## src/rtl/axi_wr_pkg.sv

```systemverilog
// Shared AXI write-path constants, FSM state encoding and WRAP length legality check.
package axi_wr_pkg;

   localparam logic [1:0] BURST_FIXED = 2'd0;
   localparam logic [1:0] BURST_INCR  = 2'd1;
   localparam logic [1:0] BURST_WRAP  = 2'd2;

   localparam logic [1:0] RESP_OKAY   = 2'b00;
   localparam logic [1:0] RESP_SLVERR = 2'b10;

   typedef enum logic [1:0] {
      ST_IDLE,
      ST_DATA,
      ST_RESP
   } state_t;

   function automatic logic wrap_len_ok(input logic [7:0] len);
      return (len == 8'd1) || (len == 8'd3) || (len == 8'd7) || (len == 8'd15);
   endfunction

endpackage

```

## src/rtl/axi_addr_gen.sv

```systemverilog
// Next-beat byte address for FIXED/INCR/WRAP bursts; purely combinational, no flow control.
import axi_wr_pkg::*;

module axi_addr_gen #(
   parameter int ADDR_WIDTH = 32
) (
   input  logic [ADDR_WIDTH-1:0] addr,
   input  logic [2:0]            size,
   input  logic [7:0]            len,
   input  logic [1:0]            burst,
   output logic [ADDR_WIDTH-1:0] next_addr
);

   logic [ADDR_WIDTH-1:0] step;
   logic [ADDR_WIDTH-1:0] incr;
   logic [ADDR_WIDTH-1:0] wrap_mask;

   always_comb begin
      step      = ADDR_WIDTH'(1) << size;
      incr      = addr + step;
      // WRAP container is (len+1)*step bytes; legal lengths make it a power of two
      wrap_mask = ((ADDR_WIDTH'(len) + ADDR_WIDTH'(1)) << size) - ADDR_WIDTH'(1);
      case (burst)
         BURST_FIXED: next_addr = addr;
         BURST_INCR:  next_addr = incr;
         BURST_WRAP:  next_addr = (addr & ~wrap_mask) | (incr & wrap_mask);
         default:     next_addr = incr;
      endcase
   end

endmodule

```

## src/rtl/axi_wr_burst_slave.sv

```systemverilog
// AXI write burst slave, one burst in flight: AW -> W beats -> B; each beat reaches the memory port 1 cycle later.
// awready/wready decode the state register only; bvalid/bresp hold until bready; memory port has no backpressure.
import axi_wr_pkg::*;

module axi_wr_burst_slave #(
   parameter  int DATA_WIDTH = 256,
   parameter  int ADDR_WIDTH = 32,
   localparam int STRB_WIDTH = DATA_WIDTH / 8
) (
   input  logic                  clk,
   input  logic                  rst,
   input  logic                  awvalid,
   input  logic [ADDR_WIDTH-1:0] awaddr,
   input  logic [7:0]            awlen,
   input  logic [2:0]            awsize,
   input  logic [1:0]            awburst,
   output logic                  awready,
   input  logic                  wvalid,
   input  logic [DATA_WIDTH-1:0] wdata,
   input  logic [STRB_WIDTH-1:0] wstrb,
   input  logic                  wlast,
   output logic                  wready,
   output logic                  bvalid,
   output logic [1:0]            bresp,
   input  logic                  bready,
   output logic                  mem_we,
   output logic [ADDR_WIDTH-1:0] mem_addr,
   output logic [DATA_WIDTH-1:0] mem_wdata,
   output logic [STRB_WIDTH-1:0] mem_be
);

   localparam logic [2:0] MAX_SIZE = 3'($clog2(STRB_WIDTH));

   state_t                state, state_nxt;
   logic [ADDR_WIDTH-1:0] addr_q, addr_nxt;
   logic [7:0]            len_q;
   logic [2:0]            size_q;
   logic [1:0]            burst_q;
   logic [7:0]            beat_cnt;
   logic                  aw_err;
   logic                  w_err;
   logic                  aw_hs;
   logic                  w_hs;
   logic                  last_beat;
   logic                  aw_err_c;
   logic [ADDR_WIDTH-1:0] align_mask;

   assign aw_hs     = awvalid & awready;
   assign w_hs      = wvalid & wready;
   assign last_beat = (beat_cnt == len_q);

   always_comb begin
      align_mask = (ADDR_WIDTH'(1) << awsize) - ADDR_WIDTH'(1);
      aw_err_c   = (awburst == 2'd3) || (awsize > MAX_SIZE) ||
                   ((awburst == BURST_WRAP) && !wrap_len_ok(awlen)) ||
                   ((awburst == BURST_WRAP) && ((awaddr & align_mask) != '0));
   end

   axi_addr_gen #(
      .ADDR_WIDTH (ADDR_WIDTH)
   ) u_addr_gen (
      .addr      (addr_q),
      .size      (size_q),
      .len       (len_q),
      .burst     (burst_q),
      .next_addr (addr_nxt)
   );

   always_ff @(posedge clk or posedge rst) begin
      if (rst) begin
         state <= ST_IDLE;
      end else begin
         state <= state_nxt;
      end
   end

   always_comb begin
      state_nxt = state;
      awready   = 1'b0;
      wready    = 1'b0;
      bvalid    = 1'b0;
      case (state)
         ST_IDLE: begin
            awready = 1'b1;
            if (awvalid) state_nxt = ST_DATA;
         end
         ST_DATA: begin
            wready = 1'b1;
            // beat count, not wlast, terminates the burst
            if (wvalid && last_beat) state_nxt = ST_RESP;
         end
         ST_RESP: begin
            bvalid = 1'b1;
            if (bready) state_nxt = ST_IDLE;
         end
         default: state_nxt = ST_IDLE;
      endcase
   end

   assign bresp = (bvalid && (aw_err || w_err)) ? RESP_SLVERR : RESP_OKAY;

   always_ff @(posedge clk or posedge rst) begin
      if (rst) begin
         addr_q    <= '0;
         len_q     <= '0;
         size_q    <= '0;
         burst_q   <= '0;
         beat_cnt  <= '0;
         aw_err    <= 1'b0;
         w_err     <= 1'b0;
         mem_we    <= 1'b0;
         mem_addr  <= '0;
         mem_wdata <= '0;
         mem_be    <= '0;
      end else begin
         mem_we <= 1'b0;
         if (aw_hs) begin
            addr_q   <= awaddr;
            len_q    <= awlen;
            size_q   <= awsize;
            burst_q  <= awburst;
            beat_cnt <= '0;
            aw_err   <= aw_err_c;
            w_err    <= 1'b0;
         end
         if (w_hs) begin
            // malformed bursts are drained but never reach memory
            mem_we    <= ~aw_err;
            mem_addr  <= addr_q;
            mem_wdata <= wdata;
            mem_be    <= wstrb;
            addr_q    <= addr_nxt;
            beat_cnt  <= beat_cnt + 8'd1;
            if (wlast != last_beat) w_err <= 1'b1;
         end
      end
   end

endmodule
```

## config.mk

```make
export PLATFORM = ihp-sg13g2
export DESIGN_NAME = axi_wr_burst_slave
export DESIGN_NICKNAME = d
export VERILOG_FILES = /design/src/rtl/axi_wr_pkg.sv /design/src/rtl/axi_addr_gen.sv /design/src/rtl/axi_wr_burst_slave.sv
export SDC_FILE = /design/constraint.sdc
export NUM_CORES = 1
export LEC_CHECK = 0
export BUFFER_PORTS_ARGS = -buffer_cell sg13g2_buf_2
export CAP_MARGIN = 10
export CORE_MARGIN = 20
export CORE_UTILIZATION = 55
export DETAILED_ROUTE_END_ITERATION = 10
export PLACE_DENSITY = 0.95
export REMOVE_ABC_BUFFERS = 1
export SLEW_MARGIN = 40
export SYNTH_ARGS = -nofsm -noshare
export SYNTH_HDL_FRONTEND = slang
export SYNTH_SLANG_ARGS = --single-unit
export TNS_END_PERCENT = 20
```

## constraint.sdc

```tcl
create_clock -name clk -period 12 [get_ports clk]
set_input_delay 1.8 -clock clk [delete_from_list [all_inputs] [get_ports clk]]
set_output_delay 1.8 -clock clk [all_outputs]
set_load 0.01 [all_outputs]
```

==> impl_metrics.toml <==
[die]
taps = 0
initial_core_util_pct = 56.10
core_sq_um = 54120
rows = 61
fp.dieH_um = 275.0
die_area_sq_um = 75600
pin_count = 665
chipWidth_um = 275.0

[routing]
drtPass1Iterations = 5
drt_iter0_markers = 1317
wl_per_cell_um = 43.87
vias_per_cell = 6.951
dr_total_vias = 14896
route.detailed.drc = 0
route.antenna.remaining_nets = 0
wl_um = 94010

[cells_and_area]
final_nets = 2483
drive_gt1_share_pct = 33.92
num_antenna_cells = 0
multiInputGateArea_sq_um = 10690
utilization_pct = 72.32
area_growth_syn_to_layout_pct = 28.91
fillers = 2020
register_area_sq_um = 18520
design_area_sq_um = 39140

[sta]
timing.fmax_mhz = 266.3
worst_pin_slew_ns = 0.4967
drv_slew = 0
fin_hold_ws_ns = 0.2817
relSlewSlack_pct = 80.19
final_hold_viol_count = 0
setup_viol = 0
setup_tns_ns = 0
clock-skew-final_ns = 0.01454
fin_crit_ns = 3.755
fin_crit_sh_pct = 31.29
drv_fanout = 0
rsz0062_at_grt = "false"

[critical_path]
crit_path_end_kind = "flop"
critPathRequiredTime_ns = 12.20
crit_arrival_ns = 3.95
worst_setup_path_start_kind = "input pin"
cp_max_fo = 8
critPathKind = "in -> reg"

[hold_path]
hold_path_class = "reg -> reg"

[yosys]
avgSynthCellArea_sq_um = 22.52
synth_largest_area_cell = "dfrbpq_1"
synthSimpleGateAreaFrac_pct = 8.653
synth_top_area_share_pct = 60.99
synth_xor_area_share_pct = 0.9562
synth_ff_type = "dfrbpq_1"
synth_cell_types = 34
synthMuxAreaShare_pct = 18.94
synth.most_common_cell = "dfrbpq_1"
synth_top_cells_by_count = "dfrbpq_1, mux2_1, o21ai_1"
yosysSeqAreaShare_pct = 60.99
synth.area.top_cells = "dfrbpq_1, mux2_1, o21ai_1"
ys_seq_elements = 378
syn_inst = 1348
synth-compound-area-share_pct = 6.667
synth_comb_area_leader = "multiplexers"
synth_area_sq_um = 30360
ys.warnings.count = 1

[grt]
grt_overflow_total = 0
globalRoutemetal4Util_pct = 0.9542
grt_use_metal3_pct = 23.91
grt.total_usage_pct = 15.60
grt_pass1_wl_um = 132100
first_global_vias = 14396
grt_max_degree = 9
grt.busiest_layer = "Metal2"
antenna_found_initial = 0
use_metal2_pct = 39.24

[place]
io_buffers = 663
gp_congestion = 0.6836
hpwl_um = 73590
place_area_sq_um = 36700

[clocking]
cts_tree = "built"
cts_max_level = 3
holdBufCountCts = 0
numCtsBuffers = 57
cts_resized = 0
clkSinkCount = 378
cts.clk_slew.worst_paths_ns = 0.03
clock_path_buffers = 3
postCtsSetupRepairBufs = 0
clock_latency_ns = 0.33
cts_root_buffer = "buf_8"

[power]
cellPowerDensity_nw_per_um2 = 124.2
peakVddDrop_v = 0.002250
p_leak_nw = 1313
p_total_mw = 4.860

[run]
maxCapViolCount = 0

[outcome]
status = "finished, final reports clean"
-- logic make-up (layout without fill, tap and decap cells) --
group,after synthesis,in the layout
mux,317,317
buf+inv,138,933
compound gates,200,200
xor+xnor,20,20
simple gates,294,294
other cells,1,1
flops,378,378
-- cell type report --
class	count	share of cell area, %
clock buffers	58	6.221
inverters	39	0.5470
multi-input cells	831	27.32
flip-flops and latches	378	47.31
tie cells	1	0.01854
repair buffers	836	18.58
-- cell usage in the layout, fill, tap and decap left out --
master,count
or2_1,7
nor4_2,2
nor2_1,59
mux2_1,317
dfrbpq_1,378
tielo,1
buf_1,173
buf_16,49
buf_2,663
a21o_1,22
a21oi_1,44
and3_1,5
and2_1,18
nor3_1,19
or4_1,2
xor2_1,3
nor2b_1,11
inv_1,38
nand3b_1,5
a22oi_1,18
inv_2,1
nand2b_1,16
xnor2_1,17
nor4_1,16
o21ai_1,98
nand3_1,37
nor2b_2,2
nand2_1,68
nand4_1,17
buf_8,9
and4_1,9
a221oi_1,18
nand2_2,1
-- through the flow --
| step | setup WS [ns] | cells |
|---|---|---|
| global route | 8.144 | 2143 |
| detailed placement | 7.941 | 2085 |
| finish | 8.245 | 2143 |
| global placement | 8.081 | 2085 |
| floorplan | 3.308 | 1249 |
| CTS | 8.298 | 2143 |
-- flip-flops by register name, summed over array words and instances, names as in the netlist --
register   count
mem_we         1
burst_q        2
mem_addr      32
beat_cnt       8
state          2
w_err          1
addr_q        32
len_q          8
mem_wdata    256
aw_err         1
mem_be        32
size_q         3
-- worst paths after layout --
check,startpoint,to,slack (ns),depth (start not counted)
worst max register to register,state[0]$_DFFE_PP0P_,mem_wdata[31]$_DFFE_PP0P_,9.40,11
min in group asynchronous,rst,mem_wdata[220]$_DFFE_PP0P_,1.86,2
worst max-delay path,wvalid,mem_wdata[31]$_DFFE_PP0P_,8.25,11
worst min register to register,addr_q[24]$_DFFE_PP0P_,addr_q[24]$_DFFE_PP0P_,0.28,2
worst min-delay path,addr_q[24]$_DFFE_PP0P_,addr_q[24]$_DFFE_PP0P_,0.28,2
max in group asynchronous,rst,mem_wdata[236]$_DFFE_PP0P_,8.49,10
-- metal layers --
layer	vias up	routed length, um
Metal2	7405	47100
Metal4	12	5590
Metal3	788	41230
Metal5	-	89
Metal1	6691	-
-- worst max-delay path: stages --
cell and delay (ns):
buf_2 0.06, and2_1 0.15, buf_1 0.15, buf_1 0.19
buf_1 0.18, buf_1 0.20, buf_1 0.23, buf_1 0.23
buf_1 0.25, buf_1 0.26, mux2_1 0.22
-- power by group --
part	total (mW)	internal [mW]	switching, mW
logic	1.37	0.632	0.737
clock network	1.01	0.645	0.368
registers	2.48	2.27	0.206
total	4.86	3.55	1.31
Power figures use the tool's default switching activity.
